<file path="src/rtl/bounce_sprite.sv">
// bounce_sprite: square sprite that moves once per frame and bounces off, or wraps around, the visible raster edges
module bounce_sprite #(
   parameter int P_H_VISIBLE = 640,
   parameter int P_V_VISIBLE = 480,
   parameter int P_SIZE      = 10,
   parameter int P_START_X   = (P_H_VISIBLE - P_SIZE) / 2,
   parameter int P_START_Y   = (P_V_VISIBLE - P_SIZE) / 2,
   parameter bit P_WRAP      = 1'b0
) (
   input  logic       i_Clk,
   input  logic       i_Rst_n,
   input  logic       i_HBlank,
   input  logic       i_VBlank,
   input  logic       i_HReset,
   input  logic       i_VReset,
   input  logic       i_Pause,
   input  logic [3:0] i_SpeedX,
   input  logic [3:0] i_SpeedY,
   output logic       o_Video,
   output logic [9:0] o_PosX,
   output logic [9:0] o_PosY,
   output logic       o_HitX,
   output logic       o_HitY
);
   localparam logic [10:0] L_H  = 11'(P_H_VISIBLE);
   localparam logic [10:0] L_V  = 11'(P_V_VISIBLE);
   localparam logic [10:0] L_SZ = 11'(P_SIZE);

   typedef enum logic {RUN, HOLD} state_t;

   state_t      state, state_nx;
   logic        upd, dir_x, dir_y, line_seen, in_x, in_y;
   logic [9:0]  pos_x, pos_y;
   logic [10:0] col, row, end_x, end_y;
   logic [11:0] nx_x, nx_y;

   // one axis step, returns {hit, dir, pos}; 11-bit math keeps sums from overflowing
   function automatic logic [11:0] step(input logic [9:0] pos, input logic dir, input logic [3:0] spd, input logic [10:0] lim);
      logic [10:0] p, s, sum, dif, hi;
      p = 11'(pos);
      s = 11'(spd);
      sum = p + s;
      dif = p - s;
      hi = lim - L_SZ;
      if (spd == 4'd0)
         return {1'b0, dir, pos};
      if (P_WRAP) begin
         if (dir)
            return (sum >= lim) ? {1'b1, dir, 10'(sum - lim)} : {1'b0, dir, 10'(sum)};
         return (p < s) ? {1'b1, dir, 10'(dif + lim)} : {1'b0, dir, 10'(dif)};
      end
      if (dir)
         return (sum >= hi) ? {2'b10, 10'(hi)} : {2'b01, 10'(sum)};
      return (p <= s) ? {2'b11, 10'd0} : {2'b00, 10'(dif)};
   endfunction

   always_comb begin
      state_nx = state;
      upd = 1'b0;
      case (state)
         RUN: begin
            state_nx = i_Pause ? HOLD : RUN;
            upd = i_VReset & ~i_Pause;
         end
         HOLD: state_nx = i_Pause ? HOLD : RUN;
      endcase
   end

   assign nx_x = step(pos_x, dir_x, i_SpeedX, L_H);
   assign nx_y = step(pos_y, dir_y, i_SpeedY, L_V);

   // in wrap mode the part of the sprite folded past the edge reappears at column/row 0
   always_comb begin
      end_x = 11'(pos_x) + L_SZ;
      end_y = 11'(pos_y) + L_SZ;
      in_x = (col >= 11'(pos_x) && col < end_x) || (P_WRAP && end_x > L_H && col < end_x - L_H);
      in_y = (row >= 11'(pos_y) && row < end_y) || (P_WRAP && end_y > L_V && row < end_y - L_V);
   end

   assign o_Video = ~i_HBlank & ~i_VBlank & in_x & in_y;
   assign o_PosX  = pos_x;
   assign o_PosY  = pos_y;

   always_ff @(posedge i_Clk or negedge i_Rst_n)
      if (!i_Rst_n) begin
         state <= RUN;
         col <= '0;
         row <= '0;
         line_seen <= 1'b0;
         pos_x <= 10'(P_START_X);
         pos_y <= 10'(P_START_Y);
         dir_x <= 1'b1;
         dir_y <= 1'b1;
         o_HitX <= 1'b0;
         o_HitY <= 1'b0;
      end else begin
         state <= state_nx;
         col <= i_HReset ? '0 : (i_HBlank ? col : col + 11'd1);
         row <= i_VReset ? '0 : ((i_HReset && line_seen) ? row + 11'd1 : row);
         line_seen <= i_HReset ? 1'b0 : (line_seen | (~i_HBlank & ~i_VBlank));
         o_HitX <= upd & nx_x[11];
         o_HitY <= upd & nx_y[11];
         if (upd) begin
            pos_x <= nx_x[9:0];
            dir_x <= nx_x[10];
            pos_y <= nx_y[9:0];
            dir_y <= nx_y[10];
         end
      end
endmodule

</file>
<file path="config.mk">
export PLATFORM = ihp-sg13g2
export DESIGN_NAME = bounce_sprite
export DESIGN_NICKNAME = d
export VERILOG_FILES = /design/src/rtl/bounce_sprite.sv
export SDC_FILE = /design/constraint.sdc
export NUM_CORES = 1
export LEC_CHECK = 0
export ABC_CLOCK_PERIOD_IN_PS = 1610
export CORE_MARGIN = 35
export CORE_UTILIZATION = 59
export CTS_BUF_LIST = sg13g2_buf_4 sg13g2_buf_8 sg13g2_buf_16
export DETAILED_ROUTE_END_ITERATION = 8
export DONT_BUFFER_PORTS = 1
export HOLD_SLACK_MARGIN = 0.06
export PLACE_DENSITY = 0.79
export SYNTH_ARGS = -nofsm -noshare
export SYNTH_HDL_FRONTEND = slang
export SYNTH_SLANG_ARGS = --single-unit
</file>
<file path="constraint.sdc">
create_clock -name i_Clk -period 1.61 [get_ports i_Clk]
set_clock_uncertainty 0.2 [all_clocks]
set_input_delay 0.0805 -clock i_Clk [delete_from_list [all_inputs] [get_ports i_Clk]]
set_output_delay 0.0805 -clock i_Clk [all_outputs]
set_load 0.02 [all_outputs]
</file>
==> results of run 1 <==
-- power by group through the flow --
stage / clock network (uW) / logic (uW) / registers (uW)
after detailed placement: 0 / 3200 / 2120
after floorplan: 0 / 2280 / 2060
after CTS: 536 / 3490 / 2100
after global placement: 0 / 3090 / 2110
final: 526 / 3720 / 2100
after global routing: 578 / 4040 / 2120
-- cells in the final DEF (no fill, tap or decap), types with 23 or more instances in the layout --
cell type and instances:
a21oi_1 40, a221oi_1 24, buf_1 191, buf_2 30, dfrbpq_1 43, inv_1 40
nand2_1 49, nor2_1 81, nor2b_1 23, o21ai_1 71, xnor2_1 37
-- per-layer routing --
| layer | vias to the layer above | global-route usage [%] | wire length [um] |
|---|---|---|---|
| Metal3 | 347 | 11.65 | 9420 |
| Metal4 | 11 | 0.2870 | 2049 |
| Metal5 | - | 0 | 46 |
| Metal1 | 2803 | - | - |
| Metal2 | 2588 | 19.39 | 10240 |
-- state kept, by name (all words and copies together) (netlist names) --
| signal | flops |
|---|---|
| col | 11 |
| row | 11 |
| o_PosX | 10 |
| o_PosY | 10 |
| dir_x | 1 |
| dir_y | 1 |
| line_seen | 1 |
| o_HitX | 1 |
| o_HitY | 1 |
| state | 1 |
-- worst register-to-register path, stage by stage, from the launching register on --
cell and delay, ps:
dfrbpq_2 200, buf_1 80, buf_8 80, nor2b_2 130
o21ai_1 150, a221oi_1 200, buf_2 130, nand3_1 130
a21oi_1 110, o21ai_1 80, buf_1 90, or3_1 130
a221oi_1 160
-- per-stage QoR --
step	total power [uW]	setup TNS, ps	utilization, %	setup slack [ps]	hold WS (ps)
2_1_floorplan	4341	-1246	-	-164.4	-87.27
3_3_place_gp	5200	-1947	66.43	-139.9	-86.02
4_1_cts	6133	-13800	71.58	-398.3	66.72
5_1_grt	6742	-8912	73.85	-536.3	79.78
6_report	6350	-6264	73.85	-409.6	78.67
3_5_place_dp	5324	-3571	66.43	-262.4	-86.32
-- cell type report --
class | count | area, um^2
clock buffers | 9 | 130.6
repair buffers | 250 | 2157
flip-flops and latches | 48 | 2361
clock inverters | 6 | 32.66
fillers | 660 | 3692
multi-input cells | 539 | 5523
inverters | 39 | 221.4
-- cells by family (layout without fill, tap and decap cells) --
logic type	count (synthesis)	after routing	synth area share (%)
and+or+nand+nor	311	311	31.93
AOI/OAI and AO/OA	173	173	20.89
buffers and inverters	100	304	10.12
DFF	48	48	27.38
xor gates and xnor gates	46	46	7.776
muxes	9	9	1.902
-- worst paths after layout --
check / to / slack [ps] / startpoint
max in group asynchronous: col[5]$_DFFE_PN0P_ / 270 / i_Rst_n
hold / removal: o_PosY[0]$_DFFE_PN1P_ / 80 / i_VReset
hold reg to reg: col[0]$_DFFE_PN0P_ / 130 / col[0]$_DFFE_PN0P_
setup / recovery: o_PosX[1]$_DFFE_PN1P_ / -410 / o_PosX[1]$_DFFE_PN1P_
min in group asynchronous: o_PosX[7]$_DFFE_PN0P_ / 320 / i_Rst_n
setup reg to reg: o_PosX[1]$_DFFE_PN1P_ / -410 / o_PosX[1]$_DFFE_PN1P_
-- timing repair --
| item | CTS | global route |
|---|---|---|
| hold endpoints to repair | 82 | 4 |
| hold buffers | 16 | 3 |
| pin swaps | 29 | 49 |
| resized for setup | 25 | 31 |
| setup endpoints to repair | 25 | 30 |
| setup buffers | 25 | 16 |
==> results.json, run 1 <==
{
  "intPower_uw": 3730,
  "first_iter_violations": 435,
  "cts_tree": "done",
  "fp-row-count": 31,
  "design.die.area_um2": 36350,
  "crit_type": "flip-flop to flip-flop",
  "crit_path_start_kind": "flip-flop",
  "power_leakage_uw": 0.2943,
  "synth_fp_nets": 702,
  "first_pass_iters": 5,
  "period_share_pct": 125.4,
  "synth_area_um2": 8588,
  "coreArea_um2": 14120,
  "critPathRequiredTime_ps": 1500,
  "fin_area_um2": 10430,
  "dpl-instance-area_um2": 9379,
  "stdcell_count": 891,
  "cp_cell_sequence": "buf_1, buf_8, nor2b_2, o21ai_1, a221oi_1, buf_2, nand3_1, a21oi_1, o21ai_1, buf_1, or3_1, a221oi_1",
  "powerDensity_nw_per_um2": 609.1,
  "start_util_pct": 60.83,
  "clockPowerShare_pct": 8.3,
  "cpLargestDelayFamily": "compound AO/OA/AOI/OAI gates",
  "path_clk_slew_ps": 60,
  "wire_per_inst_um": 24.41,
  "maxSlewViolCount": 0,
  "synth-main-ff-cell": "dfrbpq_1",
  "wl_mm": 21.75,
  "synth_top_cell_area_share_pct": 27.38,
  "postRouteAntennaNets": 0,
  "ios": 38,
  "syn_area_per_cell_um2": 12.50,
  "clockRootBuffer": "buf_4",
  "yosysWarnings": 1,
  "track_usage_pct": 7.622,
  "fmax_mhz": 495.2,
  "setup_ws_ps": -409.6,
  "setup_violations": 24,
  "synthTopCellsByArea": "dfrbpq_1, o21ai_1, nor2_1, xnor2_1, a21oi_1",
  "clock_latency_ps": 240,
  "placedCellCount": 809,
  "die_h_um": 190.6,
  "worstHoldPathCells": 6,
  "cp_max_fo": 3,
  "layout-drive-gt1-share_pct": 11.22,
  "synth_largest_area_cell": "dfrbpq_1",
  "rsz0062_at_grt": "yes",
  "synth-seq-area-share_pct": 27.38,
  "antenna_cells": 0,
  "hold_viol_final": 0,
  "syn_inst": 687,
  "drc": 0,
  "die_x_um": 190.6,
  "end_kind": "flip-flop",
  "grt_pass1_wl_mm": 33.24,
  "maxSlewHeadroom_pct": 89.12,
  "switching_share_pct": 41.25,
  "cap_violations": 0,
  "grt_pass1_vias": 5225,
  "gp_congestion": 0.4889,
  "portBuffers": 0,
  "crit_buf_inv": 4,
  "synthTopCellsByCount": "nor2_1, o21ai_1, nand2_1",
  "slowest_stage": "dfrbpq_2",
  "power.switching_uw": 2620,
  "drv_fanout": 0,
  "min_period_ps": 2020,
  "gr-total-overflow": 0,
  "rr_worst_depth": 12,
  "cts-buffers-inserted": 9,
  "worst_pin_slew_ps": 272.8,
  "vdd_drop_max_v": 0.01303,
  "dpl.hpwl_mm": 15.74,
  "vias": 5749,
  "ys_types": 37,
  "comb_power_share_pct": 58.6,
  "status": "finished with violations",
  "antenna_found_initial": 0,
  "violations": "setup timing",
  "sequentialPowerShare_pct": 33.1,
  "crit_arrival_ps": 1910,
  "synth.most_common_cell": "nor2_1",
  "max-clock-path-buffers": 2,
  "htreeDepth": 3,
  "tap_cells": 0,
  "grt_max_degree": 49,
  "ys_ff_latch": 48,
  "nets": 902,
  "max_stage_delay_ps": 200,
  "via_per_inst": 6.452,
  "cp_num_cells": 12,
  "area_growth_pct": 21.40,
  "clock_sinks": 48,
  "min-delay-path-class": "input pin to flip-flop"
}
Power figures use the tool's default switching activity.
==> run 2: changes to the inputs <==
- ABC_AREA: not set -> 1
- CAP_MARGIN: not set -> 15
- CORE_UTILIZATION: 59 -> 58
- PLACE_DENSITY: 0.79 -> 0.78
==> results.json, run 2 <==
{
  "clock_sinks": 48,
  "setup_ws_ps": -328.2,
  "crit_type": "flip-flop to flip-flop",
  "design.die.area_um2": 32380,
  "cp_cell_sequence": "inv_4, buf_8, nor2_2, o21ai_1, nand2_1, nand2_2, nand2_2, nand2_2, nand3_1, nor2_2, nand3_1, nand2_1, nand2_2, nand2_2, buf_1, nand3_1, nand2_1, nand2_1",
  "max-clock-path-buffers": 2,
  "violations": "setup timing",
  "nets": 768,
  "final_common_cell": "buf_1",
  "whs_endpoint": "o_PosX[5]$_DFFE_PN1P_",
  "dpl.hpwl_mm": 11.89,
  "portBuffers": 0,
  "hold_viol_final": 0,
  "crit_arrival_ps": 1860,
  "antenna_found_initial": 0,
  "min-delay-path-class": "input pin to flip-flop",
  "die_h_um": 179.9,
  "maxSlewHeadroom_pct": 90.09,
  "grt_pass1_vias": 3919,
  "gr-total-overflow": 0,
  "vdd_drop_max_v": 0.008338,
  "stdcell_count": 757,
  "gp_congestion": 0.5228,
  "layout_common_cells": "buf_1, nand2_1, nor2_1",
  "hold_start": "i_SpeedX[2]",
  "rsz0062_at_grt": "yes",
  "critPathRequiredTime_ps": 1530,
  "path_clk_slew_ps": 50,
  "crit_top_cell": "nand2_2",
  "syn_area_per_cell_um2": 11.84,
  "grt_max_degree": 49,
  "synth_fp_nets": 607,
  "ys_types": 27,
  "crit_path_start_kind": "flip-flop",
  "cts_tree": "done",
  "end_kind": "flip-flop",
  "fin_area_um2": 8608,
  "start_util_pct": 60.53,
  "setup_violations": 24,
  "cpLargestDelayFamily": "simple AND/OR/NAND/NOR gates",
  "synth_comb_area_leader": "simple AND/OR/NAND/NOR gates",
  "n_fill_cell": 562,
  "synth.most_common_cell": "nand2_1",
  "antenna_cells": 0,
  "rr_worst_depth": 18,
  "dp_slack_ps": -161.4,
  "synthSimpleGateAreaFrac_pct": 35.20,
  "postRouteAntennaNets": 0,
  "coreArea_um2": 11580,
  "htreeDepth": 3,
  "synth-main-ff-cell": "dfrbpq_1",
  "worstReg2RegStart": "o_PosX[1]$_DFFE_PN1P_",
  "drc": 0,
  "synthTopCellsByCount": "nand2_1, nor2_1, inv_1",
  "power_leakage_uw": 0.2345,
  "vias": 4484,
  "synth-seq-area-share_pct": 33.54,
  "drv_fanout": 0,
  "placedCellCount": 692,
  "synth-compound-area-share_pct": 12.93,
  "largestRegisters": "col x11, row x11",
  "clockRootBuffer": "buf_4",
  "dpl-instance-area_um2": 7717,
  "min_period_ps": 1938,
  "ios": 38,
  "reg2reg_to": "o_PosX[2]$_DFFE_PN0P_",
  "via_per_inst": 5.923,
  "first_iter_violations": 360,
  "tns_ps": -5056,
  "r2r_setup_slack_ps": -330,
  "slowest_stage": "dfrbpq_2",
  "ys_ff_latch": 48,
  "grt_pass1_wl_mm": 24.49,
  "wl_mm": 16.41,
  "track_usage_pct": 6.483,
  "synth_largest_area_cell": "dfrbpq_1",
  "fmax_mhz": 515.9,
  "synthMuxAreaShare_pct": 0,
  "synth_area_um2": 7011,
  "period_share_pct": 120.4,
  "synth_xor_area_share_pct": 8.282,
  "maxSlewViolCount": 0,
  "synthTopCellsByArea": "dfrbpq_1, nand2_1, nor2_1, xnor2_1, a21oi_1",
  "yosysWarnings": 1,
  "layout-drive-gt1-share_pct": 12.55,
  "crit_buf_inv": 3,
  "worst_pin_slew_ps": 248.5,
  "cp_max_fo": 7,
  "tap_cells": 0,
  "max_stage_delay_ps": 210,
  "syn_inst": 592,
  "cts-buffers-inserted": 9,
  "powerDensity_nw_per_um2": 618.0,
  "first_pass_iters": 5,
  "area_growth_pct": 22.77,
  "fp-row-count": 28,
  "wire_per_inst_um": 21.67,
  "status": "finished with violations",
  "worstHoldPathCells": 8,
  "clock_latency_ps": 230,
  "hold-worst-slack_ps": 102.5,
  "cap_violations": 0,
  "synth_top_cell_area_share_pct": 33.54,
  "die_x_um": 179.9
}
## run 2: cell count changes after synthesis, moves of 10 or more
cell / previous run / this run
o21ai_1: 71 / 31
and2_1: 15 / 0
nand2_1: 54 / 116
nor4_1: 16 / 3
buf_1: 37 / 16
nor2b_1: 26 / 4
or2_1: 12 / 1
a21o_1: 14 / 2
inv_1: 34 / 70
a221oi_1: 24 / 2
nand2_2: 0 / 10
nand3_1: 22 / 37
## run 2: report_power, final
group	total, uW	internal [uW]	switching, uW
registers	2050	1900	146
logic	2760	1150	1610
clock network	511	218	293
total	5320	3270	2050
## run 2: cells by family after synthesis
kind of cell / after synthesis
buf+inv: 102
flops: 48
xor+xnor: 40
compound gates: 95
simple gates: 307
## run 2: metal layers
layer	wire (um)	global-route usage (%)	vias to the layer above
Metal4	1413	0.3050	2
Metal3	6264	8.454	246
Metal1	-	-	2260
Metal2	8726	18.30	1976
Metal5	1	0	-
## run 2: per-stage QoR
| step | utilization, % | total power [uW] |
|---|---|---|
| finish | 74.31 | 5320 |
| global route | 74.31 | 5669 |
| CTS | 71.22 | 5160 |
| detailed placement | 66.62 | 4516 |
| global placement | 66.62 | 4436 |
| floorplan | - | 3834 |
## run 2: area by class of cell
class / count / area, um^2 / share of cell area [%]
clock inverter: 6 / 32.66 / 0.3794
clock buffer: 9 / 130.6 / 1.518
timing repair buffer: 175 / 1504 / 17.47
multi-input combinational: 442 / 4124 / 47.91
inverter: 77 / 453.6 / 5.270
sequential: 48 / 2362 / 27.45
## run 2: how the worst max path moves through the flow
stage                           from               endpoint  cells after the start
2_1_floorplan  o_PosY[1]$_DFFE_PN1P_  o_PosY[8]$_DFFE_PN0P_                     14
3_3_place_gp   o_PosX[0]$_DFFE_PN1P_  o_PosX[0]$_DFFE_PN1P_                     15
3_5_place_dp   o_PosX[0]$_DFFE_PN1P_       o_HitX$_DFF_PN0_                     15
4_1_cts        o_PosX[1]$_DFFE_PN1P_                o_Video                     15
5_1_grt        o_PosX[1]$_DFFE_PN1P_  o_PosX[3]$_DFFE_PN1P_                     18
6_report       o_PosX[1]$_DFFE_PN1P_  o_PosX[2]$_DFFE_PN0P_                     18
## run 2: timing repair
action                                  4_1_cts  5_1_grt
hold buffers                                 15        3
endpoints found under the setup margin       24       32
setup buffers                                 9       13
resized for setup                            16       34
pin swaps                                    16       15
endpoints found under the hold margin        82        7
## run 2: tightest hold or removal path: cells and delay by family
family | cells | cell delay (ps)
AOI/OAI and AO/OA | 2 | 110
and+or+nand+nor | 6 | 330
==> run 3: changes to the inputs <==
--- a/config.mk
+++ b/config.mk
@@ -9,5 +9,5 @@
 export ABC_CLOCK_PERIOD_IN_PS = 1610
 export CAP_MARGIN = 15
-export CORE_MARGIN = 35
+export CORE_MARGIN = 20
 export CORE_UTILIZATION = 58
 export CTS_BUF_LIST = sg13g2_buf_4 sg13g2_buf_8 sg13g2_buf_16
==> constraint.sdc (replaced) <==
create_clock -name i_Clk -period 1.61 [get_ports i_Clk]
set_clock_uncertainty 0.2 [all_clocks]
set_input_delay 0.322 -clock i_Clk [delete_from_list [all_inputs] [get_ports i_Clk]]
set_output_delay 0.322 -clock i_Clk [all_outputs]
set_load 0.02 [all_outputs]
==> results.json, run 3 (synthesis results as in run 2) <==
{
  "cts_tree": "done",
  "grt_pass1_vias": 4153,
  "track_usage_pct": 9.478,
  "hold_viol_final": 0,
  "r2r_setup_slack_ps": -270,
  "clockRootBuffer": "buf_4",
  "crit_arrival_ps": 1510,
  "clock_sinks": 48,
  "htreeDepth": 3,
  "setup_violations": 24,
  "vias": 4588,
  "die_x_um": 149.9,
  "ios": 38,
  "power.switching_uw": 2086,
  "comb_power_share_pct": 53.5,
  "antenna_cells": 0,
  "drv_fanout": 0,
  "routed-wl-metal4_mm": 1.243,
  "grt_max_degree": 49,
  "maxSlewViolCount": 0,
  "vdd_drop_max_v": 0.01158,
  "intPower_uw": 3408,
  "wl_metal2_mm": 9.126,
  "portBuffers": 0,
  "violations": "setup timing",
  "cp-startpoint": "o_PosY[2]$_DFFE_PN0P_",
  "path_clk_slew_ps": 50,
  "worst_pin_slew_ps": 263.9,
  "final_common_cell": "buf_1",
  "gr-total-overflow": 0,
  "maxSlewHeadroom_pct": 89.48,
  "worstReg2RegStart": "o_PosX[1]$_DFFE_PN1P_",
  "switching_share_pct": 37.97,
  "gp_congestion": 0.5113,
  "area_growth_pct": 27.82,
  "min_period_ps": 2034,
  "sequentialPowerShare_pct": 37.4,
  "start_util_pct": 60.53,
  "min-delay-path-class": "input pin to flip-flop",
  "rsz0062_at_grt": "yes",
  "clockPowerShare_pct": 9.1,
  "cp_max_fo": 4,
  "crit_type": "flip-flop to output pin",
  "coreArea_um2": 11580,
  "end_kind": "output pin",
  "wl_mm": 16.24,
  "dpl.hpwl_mm": 11.52,
  "layout-drive-gt1-share_pct": 16.15,
  "drc": 0,
  "rr_worst_depth": 19,
  "route.metal3.wl_mm": 5.872,
  "tns_ps": -5011,
  "grt_pass1_wl_mm": 24.70,
  "wire_per_inst_um": 20.33,
  "postRouteAntennaNets": 0,
  "max-clock-path-buffers": 2,
  "fmax_mhz": 491.7,
  "fp-row-count": 28,
  "finalCoreUtilization_pct": 77.37,
  "n_fill_cell": 533,
  "period_share_pct": 126.3,
  "first_iter_violations": 398,
  "clock_latency_ps": 230,
  "cts-buffers-inserted": 9,
  "nets": 810,
  "whs_endpoint": "line_seen$_DFF_PN0_",
  "hold_start": "i_VBlank",
  "tap_cells": 0,
  "antenna_found_initial": 0,
  "worstHoldPathCells": 2,
  "status": "finished with violations",
  "reg2reg_to": "o_PosX[4]$_DFFE_PN1P_",
  "power_leakage_uw": 0.2161,
  "setup_ws_ps": -423.9,
  "crit_path_start_kind": "flip-flop",
  "first_pass_iters": 4,
  "via_per_inst": 5.742,
  "powerDensity_nw_per_um2": 613.1,
  "largestRegisters": "col x11, row x11",
  "layout_common_cells": "buf_1, nand2_1, nor2_1",
  "critPathRequiredTime_ps": 1090,
  "cap_violations": 0,
  "design.die.area_um2": 22480,
  "die_h_um": 149.9
}
==> run 3: cell count changes in the layout (fill, tap and decap cells not counted), sizes merged <==
cell,previous run,this run
buf,166,220
dlygate4sd2,0,1
dlygate4sd3,18,5
==> run 3: layer usage <==
metal   GRT usage [%]  share of wire, %  up-vias
Metal1              -                 -     2358
Metal2          26.46                56     2015
Metal3          12.43                36      215
Metal4         0.8543               7.7        0
Metal5              0                 0        -
==> run 3: what timing repair did <==
item                                    4_1_cts  5_1_grt
hold endpoints to repair                     72        0
resized for setup                            20       59
hold buffers                                  6        0
endpoints found under the setup margin       28       33
setup buffers                                30       15
pin swaps                                    24       23
==> run 3: worst max path at each step <==
stage,endpoint,slack (ps),cells past startpoint
global placement,o_PosX[0]$_DFFE_PN1P_,-190,14
global route,o_Video,-600,15
detailed placement,o_PosX[2]$_DFFE_PN0P_,-290,15
CTS,o_Video,-420,13
floorplan,o_Video,-210,14
finish,o_Video,-420,13
==> run 3: critical path: stages, from the launching register on <==
cell and delay, ps:
dfrbpq_2 200, buf_1 70, buf_2 90, a21oi_1 70, o21ai_1 60, o21ai_1 50
nand2_1 60, nand2_1 40, a21oi_1 80, o21ai_1 110, nand2_1 90, a21oi_1 110
nand2_2 70, nor3_2 180
==> run 3: layout make-up <==
cell class / instances / area (um^2) / area share (%)
multi-input cells: 442 / 4160 / 46.43
flip-flops and latches: 48 / 2366 / 26.40
repair buffers: 217 / 1796 / 20.04
inverters: 77 / 475.4 / 5.305
clock buffers: 9 / 130.6 / 1.458
clock inverters: 6 / 32.66 / 0.3644
==> run 3: through the flow <==
step | hold WS [ps] | worst slack, ps | cells | cell area (um^2) | total power [uW]
final | 105.2 | -423.9 | 799 | 8961 | 5494
after global routing | 88.04 | -603.8 | 799 | 8961 | 5881
after CTS | 88.45 | -418.6 | 776 | 8557 | 5315
after detailed placement | 100.4 | -286.7 | 725 | 8005 | 4639
after global placement | 97.65 | -185.5 | 725 | 8005 | 4540
after floorplan | 81.24 | -210.0 | 592 | 7122 | 3878
==> run 3: power by group through the flow <==
stage	registers (uW)	logic (uW)	clock network, uW
floorplan	2020	1850	0
global placement	2060	2480	0
detailed placement	2070	2570	0
CTS	2050	2750	513
global route	2070	3240	565
finish	2060	2940	499
